**config.mk**
```make
export PLATFORM = ihp-sg13g2
export DESIGN_NAME = ps2_host_tx
export DESIGN_NICKNAME = d
export VERILOG_FILES = /design/src/rtl/ps2_host_tx.sv
export SDC_FILE = /design/constraint.sdc
export NUM_CORES = 1
export LEC_CHECK = 0
export ABC_AREA = 1
export BUFFER_PORTS_ARGS = -buffer_cell sg13g2_buf_4
export CORE_AREA = 18 18 145 135
export DETAILED_ROUTE_END_ITERATION = 8
export DIE_AREA = 0 0 163 153
export PLACE_DENSITY_LB_ADDON = 0.05
export REMOVE_ABC_BUFFERS = 1
export SYNTH_ARGS = -nofsm -noshare
export SYNTH_HDL_FRONTEND = slang
export SYNTH_SLANG_ARGS = --single-unit
```
**constraint.sdc**
```tcl
create_clock -name clk -period 1.3 [get_ports clk]
set_input_delay 0.26 -clock clk [delete_from_list [all_inputs] [get_ports clk]]
set_output_delay 0.26 -clock clk [all_outputs]
set_load 0.02 [all_outputs]
```
**src/rtl/ps2_host_tx.sv**
```systemverilog
// ps2_host_tx: PS/2 host-to-device command transmitter driving ps2_clk/ps2_data open-drain via oe pins.
// Define PS2_HOST_TX_RETRY_EN to retry a failed frame once before reporting tx_err.
module ps2_host_tx #(
    parameter int INHIBIT_CYCLES = 5000,
    parameter int TIMEOUT_CYCLES = 750000,
    parameter int CNT_W          = 20
) (
    input  logic       clk,
    input  logic       rst,
    input  logic       tx_start,
    input  logic [7:0] tx_data,
    input  logic       ps2_clk_in,
    input  logic       ps2_data_in,
    output logic       ps2_clk_oe,
    output logic       ps2_data_oe,
    output logic       tx_busy,
    output logic       tx_done,
    output logic       tx_err
);

    typedef enum logic [2:0] {
        ST_IDLE      = 3'd0,
        ST_INHIBIT   = 3'd1,
        ST_SHIFT     = 3'd2,
        ST_ACK       = 3'd3,
        ST_WAIT_IDLE = 3'd4
    } state_t;

    // The start bit goes out one cycle before the clock is released, so INHIBIT_CYCLES must be >= 2.
    localparam logic [CNT_W-1:0] INH_LAST  = CNT_W'(INHIBIT_CYCLES - 1);
    localparam logic [CNT_W-1:0] INH_START = CNT_W'(INHIBIT_CYCLES - 2);
    localparam logic [CNT_W-1:0] TO_LAST   = CNT_W'(TIMEOUT_CYCLES - 1);
    localparam logic [CNT_W-1:0] CNT_ONE   = CNT_W'(1);
    localparam logic [CNT_W-1:0] CNT_ZERO  = CNT_W'(0);

    function automatic logic odd_parity(input logic [7:0] b);
        odd_parity = ~^b;
    endfunction

    state_t            state_r, state_s;
    logic [CNT_W-1:0]  cnt_r, cnt_s;
    logic [3:0]        idx_r, idx_s;
    logic [9:0]        shift_r, shift_s;
    logic [7:0]        byte_r, byte_s;
    logic              clk_oe_r, clk_oe_s;
    logic              data_oe_r, data_oe_s;
    logic              busy_r, busy_s;
    logic              done_r, done_s;
    logic              err_r, err_s;
    logic [2:0]        clk_sync_r;
    logic [1:0]        data_sync_r;
    logic              fall_s;
    logic              line_idle_s;
    logic              timeout_s;
    logic              fail_s;
    logic              retry_take_s;
`ifdef PS2_HOST_TX_RETRY_EN
    logic              retry_r, retry_s;
`endif

    // Line synchronisers; the third clock flop provides the previous level for edge detection.
    always_ff @(posedge clk or negedge rst) begin
        if (!rst) begin
            clk_sync_r  <= 3'b111;
            data_sync_r <= 2'b11;
        end else begin
            clk_sync_r  <= {clk_sync_r[1:0], ps2_clk_in};
            data_sync_r <= {data_sync_r[0], ps2_data_in};
        end
    end

    // Frame events: device clock fall, bus idle, timeout and the combined failure condition.
    always_comb begin
        fall_s      = clk_sync_r[2] & ~clk_sync_r[1];
        line_idle_s = clk_sync_r[1] & data_sync_r[1];
        timeout_s   = (cnt_r == TO_LAST);
        fail_s      = 1'b0;
        case (state_r)
            ST_SHIFT:     fail_s = ~fall_s & timeout_s;
            ST_ACK:       fail_s = fall_s ? data_sync_r[1] : timeout_s;
            ST_WAIT_IDLE: fail_s = ~line_idle_s & timeout_s;
            default:      fail_s = 1'b0;
        endcase
`ifdef PS2_HOST_TX_RETRY_EN
        retry_take_s = fail_s & ~retry_r;
`else
        retry_take_s = 1'b0;
`endif
    end

    // State register plus all registered outputs and datapath.
    always_ff @(posedge clk or negedge rst) begin
        if (!rst) begin
            state_r   <= ST_IDLE;
            cnt_r     <= CNT_ZERO;
            idx_r     <= 4'd0;
            shift_r   <= 10'd0;
            byte_r    <= 8'd0;
            clk_oe_r  <= 1'b0;
            data_oe_r <= 1'b0;
            busy_r    <= 1'b0;
            done_r    <= 1'b0;
            err_r     <= 1'b0;
`ifdef PS2_HOST_TX_RETRY_EN
            retry_r   <= 1'b0;
`endif
        end else begin
            state_r   <= state_s;
            cnt_r     <= cnt_s;
            idx_r     <= idx_s;
            shift_r   <= shift_s;
            byte_r    <= byte_s;
            clk_oe_r  <= clk_oe_s;
            data_oe_r <= data_oe_s;
            busy_r    <= busy_s;
            done_r    <= done_s;
            err_r     <= err_s;
`ifdef PS2_HOST_TX_RETRY_EN
            retry_r   <= retry_s;
`endif
        end
    end

    // Next-state logic; a failure either re-enters INHIBIT (retry) or returns to IDLE.
    always_comb begin
        state_s = state_r;
        if (fail_s) begin
            state_s = retry_take_s ? ST_INHIBIT : ST_IDLE;
        end else begin
            case (state_r)
                ST_IDLE: begin
                    if (tx_start) state_s = ST_INHIBIT;
                    else          state_s = ST_IDLE;
                end
                ST_INHIBIT: begin
                    if (cnt_r == INH_LAST) state_s = ST_SHIFT;
                    else                   state_s = ST_INHIBIT;
                end
                ST_SHIFT: begin
                    if (fall_s && (idx_r == 4'd9)) state_s = ST_ACK;
                    else                           state_s = ST_SHIFT;
                end
                ST_ACK: begin
                    if (fall_s) state_s = ST_WAIT_IDLE;
                    else        state_s = ST_ACK;
                end
                ST_WAIT_IDLE: begin
                    if (line_idle_s) state_s = ST_IDLE;
                    else             state_s = ST_WAIT_IDLE;
                end
                default: state_s = ST_IDLE;
            endcase
        end
    end

    // Output and datapath next values.
    always_comb begin
        cnt_s     = cnt_r;
        idx_s     = idx_r;
        shift_s   = shift_r;
        byte_s    = byte_r;
        clk_oe_s  = clk_oe_r;
        data_oe_s = data_oe_r;
        busy_s    = busy_r;
        done_s    = 1'b0;
        err_s     = 1'b0;
`ifdef PS2_HOST_TX_RETRY_EN
        retry_s   = retry_r;
`endif
        case (state_r)
            ST_IDLE: begin
                clk_oe_s  = 1'b0;
                data_oe_s = 1'b0;
                busy_s    = 1'b0;
                if (tx_start) begin
                    byte_s   = tx_data;
                    busy_s   = 1'b1;
                    cnt_s    = CNT_ZERO;
                    clk_oe_s = 1'b1;
`ifdef PS2_HOST_TX_RETRY_EN
                    retry_s  = 1'b0;
`endif
                end else begin
                    cnt_s = CNT_ZERO;
                end
            end
            ST_INHIBIT: begin
                if (cnt_r == INH_LAST) begin
                    clk_oe_s = 1'b0;
                    cnt_s    = CNT_ZERO;
                    idx_s    = 4'd0;
                    shift_s  = {1'b1, odd_parity(byte_r), byte_r};
                end else begin
                    cnt_s = cnt_r + CNT_ONE;
                    if (cnt_r == INH_START) data_oe_s = 1'b1;
                    else                    data_oe_s = data_oe_r;
                end
            end
            ST_SHIFT: begin
                // Host changes data on the device's falling edge; device samples on the rising edge.
                if (fall_s) begin
                    data_oe_s = ~shift_r[0];
                    shift_s   = {1'b1, shift_r[9:1]};
                    idx_s     = idx_r + 4'd1;
                    cnt_s     = CNT_ZERO;
                end else begin
                    cnt_s = cnt_r + CNT_ONE;
                end
            end
            ST_ACK: begin
                if (fall_s) cnt_s = CNT_ZERO;
                else        cnt_s = cnt_r + CNT_ONE;
            end
            ST_WAIT_IDLE: begin
                if (line_idle_s) begin
                    done_s    = 1'b1;
                    busy_s    = 1'b0;
                    clk_oe_s  = 1'b0;
                    data_oe_s = 1'b0;
                end else begin
                    cnt_s = cnt_r + CNT_ONE;
                end
            end
            default: begin
                clk_oe_s  = 1'b0;
                data_oe_s = 1'b0;
                busy_s    = 1'b0;
            end
        endcase

        if (fail_s) begin
            data_oe_s = 1'b0;
            cnt_s     = CNT_ZERO;
            done_s    = 1'b0;
            if (retry_take_s) begin
                clk_oe_s = 1'b1;
`ifdef PS2_HOST_TX_RETRY_EN
                retry_s  = 1'b1;
`endif
            end else begin
                clk_oe_s = 1'b0;
                busy_s   = 1'b0;
                err_s    = 1'b1;
            end
        end else begin
            err_s = 1'b0;
        end
    end

    assign ps2_clk_oe  = clk_oe_r;
    assign ps2_data_oe = data_oe_r;
    assign tx_busy     = busy_r;
    assign tx_done     = done_r;
    assign tx_err      = err_r;

endmodule

```
==> summary.md, run 1 <==
The CTS H-tree depth came out at 3. After detailed routing, the number of remaining DRC violations is 0. Estimated wirelength of the detail-placed design: 6940 µm. Compared with the post-synthesis result, the final layout area differs by 26.2%. The die covers 24900 µm². The final worst-path cycle share is 105%. The clock slew seen by the registers of the worst setup and hold paths works out to 50 ps. The critical setup path kind was reg -> reg. For this configuration, the core starts out at a cell density of 34.5%.

The run gives 421 as the number of placed instances with taps included. The count of yosys warnings during synthesis is 1. In this run the critical register-to-register path is launched from cnt_r[4]$_DFFE_PN0P_. The slack of the critical path came out at -66.2 ps. Across the run, the number of max-cap violations was 0. The worst clock skew was 6.66 ps. After synthesis the netlist holds a flip-flop and latch count of 55. The slew at the pin with the worst max-slew slack is 240 ps. The tools report the clock tree root driver cell as sg13g2_buf_4.

The max-fanout violation count is 0. Of all cell types, the one taking the most synthesized area is sg13g2_dfrbpq_1. The final-report hold violation count is 0, and the overall fraction of global-route tracks in use is 5.11%.

The final wirelength is 8990 µm. Setup total negative slack on the finished layout was measured at -363 ps. No sink is reached through more buffers than the 2 on the longest clock path.

The final route contains 2385 vias. The logs give 25 for the count of different cell masters after synthesis and 14600 µm for the global-route wire length before repair. Setup repair after global routing could not meet its margin everywhere.

The analysis attributes to cell leakage a power of 0.526 µW. In this run, CTS created clock tree buffers numbering 9. The share of the synthesized area in the top cell type was 54.4%; the total number of nets in the final design was 460.

In this run the power density over the cells is 470 nW/µm². In this run the tightest slew margin relative to its limit is 90.4%. The routed length per placed instance came out at 20.2 µm. The total area inside the core boundary comes to 14400 µm².

The tools report the setup slack on the worst flop-to-flop path as -70 ps. IR analysis of the VDD net gives a maximum drop of 4.86 mV. At the worst endpoint, the arrival time is 1490 ps. The number of vias per cell is 5.35, and the total grt overflow is 0.

The mean instance size in the synthesized netlist works out to 15.3 µm². The final number of max-transition violations was 0; the fraction of final layout cells with drive strength greater than 1 was 19.5%. The number of hold buffers added after CTS was 0.

The clock drives 55 sinks. The die outline width was 163 µm. Largest net degree at the start of global routing: 9. TritonCTS built the clock tree. For this run, the number of standard cells in the final layout without fillers is 446.

Counting every instance in the synthesized netlist gives 324. The tools report the number of design-rule violations left by the first detailed-router iteration as 65. The final reports fail on negative setup slack.

In this run the remaining antenna-violating nets after routing total 0. During placement, the flow inserted port buffers numbering 17. After layout, the minimum clock period comes to 1370 ps.

In this run the worst setup path begins at cnt_r[4]$_DFFE_PN0P_. The floorplan has 30 rows. The critical path data required time came out at 1430 ps. For this floorplan the total number of well-tap instances is 0. The I/O pin count is 18, and the number of cells on the worst reg-to-reg path is 15. The number of antenna violations at the first check in global routing was 0; the final weighted congestion in routability-driven placement was 0.458. The part of the Yosys area used for sequential elements came out at 54.4%. Ranked by total cell area, the synthesized netlist is headed by sg13g2_dfrbpq_1, sg13g2_nand2_1, sg13g2_nor2_1.

The height of the chip was 153 µm. The tightest min-delay check is of the in -> reg type. The worst setup path is captured at a register. The run gives 4 as the iteration count of the initial detailed-routing pass. The tools report the critical path endpoint as cnt_r[19]$_DFFE_PN0P_.

After synthesis the cells add up to 4950 µm². Maximum achievable frequency: 0.732 GHz. STA classifies the critical path startpoint as a register. Prior to clock tree synthesis, the placed netlist has a worst setup slack of -93.2 ps. The tools report the via count of the first global-routing pass as 2567. Setup violations remaining at the end of the flow were counted as 11. The run finished, with violations left. The capture point of the worst reg-to-reg path is cnt_r[19]$_DFFE_PN0P_.

The largest fanout on the critical path is 5, and the number of antenna repair diodes is 0. The tools report the latest clock arrival within the worst-skew pair as 240 ps.
how the worst min path moves through the flow:
stage / startpoint / slack [ps] / to / cells past startpoint
2_1_floorplan: clk_sync_r[0]$_DFF_PN1_ / 180 / clk_sync_r[1]$_DFF_PN1_ / 0
3_3_place_gp: data_sync_r[0]$_DFF_PN1_ / 190 / data_sync_r[1]$_DFF_PN1_ / 0
3_5_place_dp: clk_sync_r[0]$_DFF_PN1_ / 190 / clk_sync_r[1]$_DFF_PN1_ / 0
4_1_cts: ps2_data_in / 120 / data_sync_r[0]$_DFF_PN1_ / 2
5_1_grt: ps2_data_in / 110 / data_sync_r[0]$_DFF_PN1_ / 2
6_report: ps2_data_in / 140 / data_sync_r[0]$_DFF_PN1_ / 2
layer usage:
metal | part of all wire (%) | GRT usage [%] | up-vias | routed length [µm]
Metal5 | 0 | 0 | - | 0
Metal4 | 0.39 | 0 | 0 | 35
Metal3 | 50 | 9.49 | 13 | 4460
Metal2 | 50 | 11.1 | 1046 | 4500
Metal1 | - | - | 1326 | -
per-stage QoR:
step / hold slack, ps / util [%] / area (µm²) / power [µW]
2_1_floorplan: 184 / - / 4920 / 2290
3_3_place_gp: 185 / 40.6 / 5840 / 2340
3_5_place_dp: 185 / 40.6 / 5840 / 2340
4_1_cts: 123 / 42.3 / 6090 / 2970
5_1_grt: 107 / 43.5 / 6250 / 3030
6_report: 138 / 43.5 / 6250 / 2940
cell usage in the layout (no fill, tap or decap), types with 6 or more instances in the layout:
master           count
sg13g2_nand2_1      44
sg13g2_nand2_2      10
sg13g2_nor2_2        9
sg13g2_a21oi_1      21
sg13g2_dfrbpq_2      6
sg13g2_buf_4        29
sg13g2_mux2_1        8
sg13g2_dfrbpq_1     49
sg13g2_o21ai_1      20
sg13g2_nor2_1       36
sg13g2_buf_1        79
sg13g2_buf_2        14
sg13g2_nand3_1      19
sg13g2_inv_1        48
flip-flops by register name, summed over array words and instances (netlist names):
signal,flops
cnt_r,20
byte_r,8
clk_sync_r,3
tx_done,1
tx_busy,1
shift_r,10
ps2_data_oe,1
idx_r,4
data_sync_r,2
state_r,3
ps2_clk_oe,1
tx_err,1
critical path, cell delays in order (launching register included):
cell	delay, ps
sg13g2_dfrbpq_2	200
sg13g2_inv_2	30
sg13g2_buf_1	60
sg13g2_nand2_1	60
sg13g2_nor2_2	60
sg13g2_nand2_1	60
sg13g2_nor2b_1	70
sg13g2_nand3_1	100
sg13g2_nand3_1	70
sg13g2_nand2_1	70
sg13g2_nand2_2	80
sg13g2_nand3_1	130
sg13g2_nor2b_2	100
sg13g2_nand2_2	70
sg13g2_nand2b_2	30
sg13g2_nor2b_2	90
cell usage after synthesis, drive strengths merged:
library cell	number
dfrbpq	55
nand2	54
inv	50
nor2	45
a21oi	24
o21ai	20
nand3	19
nor3	9
mux2	8
nor2b	7
nand2b	6
a22oi	5
buf	5
xnor2	5
nor4	3
a221oi	2
and2	2
nand4	2
xor2	2
a21o	1
cell families after synthesis:
logic type,share of synthesized area (%)
AO/OA/AOI/OAI,10.0
XOR/XNOR,2.05
buffers and inverters,6.23
flip-flops,54.4
multiplexers,2.93
AND/OR/NAND/NOR,24.4
final cells by class:
| type | instances | area, µm² |
|---|---|---|
| inverters | 50 | 281 |
| multi-input cells | 214 | 2040 |
| clock buffers | 9 | 131 |
| fillers | 947 | 8120 |
| repair buffers | 117 | 1090 |
| clock inverters | 1 | 5.44 |
| flip-flops and latches | 55 | 2710 |
power by group:
part | total (µW) | switching (µW) | internal (µW)
logic | 55.7 | 30.7 | 25.0
clock network | 626 | 367 | 258
registers | 2260 | 1.21 | 2260
what timing repair did:
item,in CTS,in global routing
setup endpoints to repair,23,38
gates cloned,0,0
pin swaps,8,7
setup buffers,8,7
gates resized for setup,13,31
No activity file was read; power rests on OpenSTA's default activity.
==> run 2, diff against run 1 <==
--- a/config.mk
+++ b/config.mk
@@ -15,3 +15,4 @@
 export SYNTH_ARGS = -nofsm -noshare
 export SYNTH_HDL_FRONTEND = slang
 export SYNTH_SLANG_ARGS = --single-unit
+export TNS_END_PERCENT = 10
==> run 2 against run 1 <==
  * The flow still finishes with violations (negative setup slack)
  * Critical path type unchanged
  * Hold slack better by 1.6 ps
  * Total power barely moved
  * Clock-buffer cell count unchanged
==> summary.md, run 2 (same netlist as run 1, synthesis figures left out) <==
For the tap cell count, the log shows 0 (unchanged). The remaining antenna violation count was 0 (unchanged). Worst ir drop on vdd: 6.71 mV (was 4.86 mV). Worst slack at placement: -93.2 ps (unchanged). The worst clock skew is 7.95 ps (was 6.66 ps), and the number of design-rule violations left by the first detailed-router iteration is 60 (was 65). Setup repair after global routing could not meet its margin everywhere. Leading cell types in the layout, fill and taps excluded: sg13g2_buf_1, sg13g2_inv_1, sg13g2_nand2_1, sg13g2_dfrbpq_1, sg13g2_nor2_1 (was sg13g2_buf_1, sg13g2_dfrbpq_1, sg13g2_inv_1). The tools report the register cell area after layout as 2710 µm² (about the same). The fraction of final layout cells with drive strength greater than 1 works out to 17.6% (was 19.5%). The final worst-path cycle share was 106% (was 105%). The total of buffers placed on input and output ports was 17 (unchanged); the clock period minus final worst setup slack was 1370 ps (about the same).

The run gives 0.531 µW (was 0.526 µW) as the leakage power total. The maximum count of clock buffers along a single path is 2 (unchanged), and the final weighted congestion in routability-driven placement is 0.458 (unchanged). Slew at the pin with the worst max-slew slack: 236 ps (was 240 ps). The endpoint type of the worst setup path is a register (unchanged). The largest net degree at the start of global routing is 9 (unchanged), and the final non-filler cell total is 438 (was 446).

Slack of the critical path: -74.4 ps (was -66.2 ps). The total power divided by cell area works out to 477 nW/µm² (was 470 nW/µm²). Critical setup path kind: reg -> reg (unchanged). The tools report the number of clock sinks as 55 (unchanged). For the overall fraction of global-route tracks in use, the log shows 5.07% (was 5.11%). The placeable core region was 14400 µm² (unchanged); the wire length on Metal4 was 21 µm (was 35 µm).

Relative slew slack: 90.6% (was 90.4%). The logs give 10 (was 11) for the final setup violation count and 0 (unchanged) for the final-report hold violation count. The area enclosed by the die boundary is 24900 µm² (unchanged).

The number of antenna repair diodes came out at 0 (unchanged). Violated checks: negative setup slack (unchanged). The height of the chip was 153 µm (unchanged); the routed length per placed instance was 20.0 µm (was 20.2 µm). The tools report the critical path data required time as 1420 ps (was 1430 ps). The register with the highest flop count was cnt_r (unchanged).

The largest fanout on the critical path came out at 5 (unchanged). The run gives 3 (unchanged) as the CTS H-tree depth. The run gives 9 (unchanged) as the clock buffer count from CTS. The via count of the first global-routing pass came out at 2556 (was 2567).

The number of vias per cell is 5.30 (was 5.35), and the layout overhead on the synthesized area is 24.1% (was 26.2%). Estimated wirelength of the detail-placed design: 6940 µm (unchanged). Number of fill cells in the layout: 948 (was 947).

For the data arrival time at the worst-slack endpoint, the log shows 1500 ps (was 1490 ps). The run gives 4350 µm (was 4460 µm) as the wire length on Metal3. The run gives 0 (unchanged) as the max-fanout violation count.

The run gives 34.5% (unchanged) as the initial core utilization. The flow ran to the end, but the final reports show violations. The cts-stage hold buffer count is 0 (unchanged), and the smallest hold slack is 140 ps (was 138 ps). The run gives 18 (unchanged) as the I/O pin count. Registers with the highest flip-flop counts: cnt_r: 20 flops, shift_r: 10 flops, byte_r: 8 flops (unchanged).

The latest clock arrival within the worst-skew pair was 240 ps (about the same); the final number of max-transition violations was 0 (unchanged). The number of antenna violations at the first check in global routing is 0 (unchanged), and the number of placed instances with taps included is 421 (unchanged). The total grt overflow came out at 0 (unchanged). The iteration count of the initial detailed-routing pass is 4 (unchanged), and the maximum achievable frequency is 0.728 GHz (was 0.732 GHz). The final wirelength came out at 8750 µm (was 8990 µm).

The clock tree root driver cell was sg13g2_buf_4 (unchanged). The overall via count from detail_route was 2321 (was 2385). The site row count is 30 (unchanged). The flip-flop count of the largest register after layout is 20 (unchanged).

The worst hold path class was in -> reg (unchanged). The most common cell after layout, fill and taps aside is sg13g2_buf_1 (unchanged). The die outline width was 163 µm (unchanged).

TritonCTS built the clock tree. The logs give -355 ps (was -363 ps) for the setup TNS and 0 (unchanged) for the number of max-cap violations. The run gives 0 (unchanged) as the post-route DRC violation count. The clock slew seen by the registers of the worst setup and hold paths works out to 60 ps (was 50 ps).

The total number of nets in the final design came out at 452 (was 460). The area used by multi-input combinational logic came out at 2020 µm² (was 2040 µm²). For the sum of routed wire segments on Metal2, the log shows 4380 µm (was 4500 µm). The tools report the kind of launch point of the worst setup path as a register (unchanged). The run gives 14500 µm (was 14600 µm) as the global-route wire length before repair.
-- run 2: per-stage QoR --
step | cell area [µm²] | power [µW] | utilization [%]
floorplan | 4920 | 2290 | -
global placement | 5840 | 2340 | 40.6
detailed placement | 5840 | 2340 | 40.6
CTS | 6030 | 2970 | 42.0
global route | 6150 | 3030 | 42.8
finish | 6150 | 2940 | 42.8
-- run 2: repair_timing --
action / in CTS / in global routing
resized for setup: 7 / 26
setup buffers: 3 / 4
endpoints found under the setup margin: 23 / 37
pin swaps: 5 / 4
endpoints found under the hold margin: 0 / 0
-- run 2: final cells by class --
type / instances / area share [%]
Inverter: 50 / 4.49
Multi-Input combinational cell: 214 / 32.8
Clock inverter: 1 / 0.0885
Timing Repair Buffer: 109 / 16.5
Clock buffer: 9 / 2.12
Sequential cell: 55 / 44.0
-- run 2: critical path, cell delays in order, from the launching register on --
cell             delay, ps
sg13g2_dfrbpq_2        200
sg13g2_inv_1            40
sg13g2_buf_1            60
sg13g2_nand2_1          60
sg13g2_nor2_2           50
sg13g2_nand2_1          60
sg13g2_nor2b_1          70
sg13g2_nand3_1         100
sg13g2_nand3_1          70
sg13g2_nand2_1          70
sg13g2_nand2_2          80
sg13g2_nand3_1         130
sg13g2_nor2b_2          90
sg13g2_nand2_2          70
sg13g2_nand2b_2         30
sg13g2_nor2b_2          90
-- run 2: path summary, 6_finish.rpt --
| path | startpoint | end | slack [ps] | depth (start not counted) |
|---|---|---|---|---|
| max | cnt_r[4]$_DFFE_PN0P_ | cnt_r[19]$_DFFE_PN0P_ | -70 | 15 |
| min | ps2_data_in | data_sync_r[0]$_DFF_PN1_ | 140 | 2 |
| max reg2reg | cnt_r[4]$_DFFE_PN0P_ | cnt_r[19]$_DFFE_PN0P_ | -70 | 15 |
| min reg2reg | data_sync_r[0]$_DFF_PN1_ | data_sync_r[1]$_DFF_PN1_ | 200 | 0 |
| max in group asynchronous | rst | ps2_data_oe$_DFFE_PN0P_ | 720 | 3 |
| min in group asynchronous | rst | data_sync_r[0]$_DFF_PN1_ | 240 | 1 |
-- run 2: power breakdown --
part / internal [µW] / switching, µW
Clock: 258 / 364
Combinational: 25.0 / 30.7
Sequential: 2260 / 1.29
-- run 2: routing by layer --
layer,track usage (%),vias up,share of wire [%]
Metal1,-,1312,-
Metal5,0,-,0
Metal3,9.47,8,50
Metal2,10.9,1001,50
Metal4,0,0,0.24
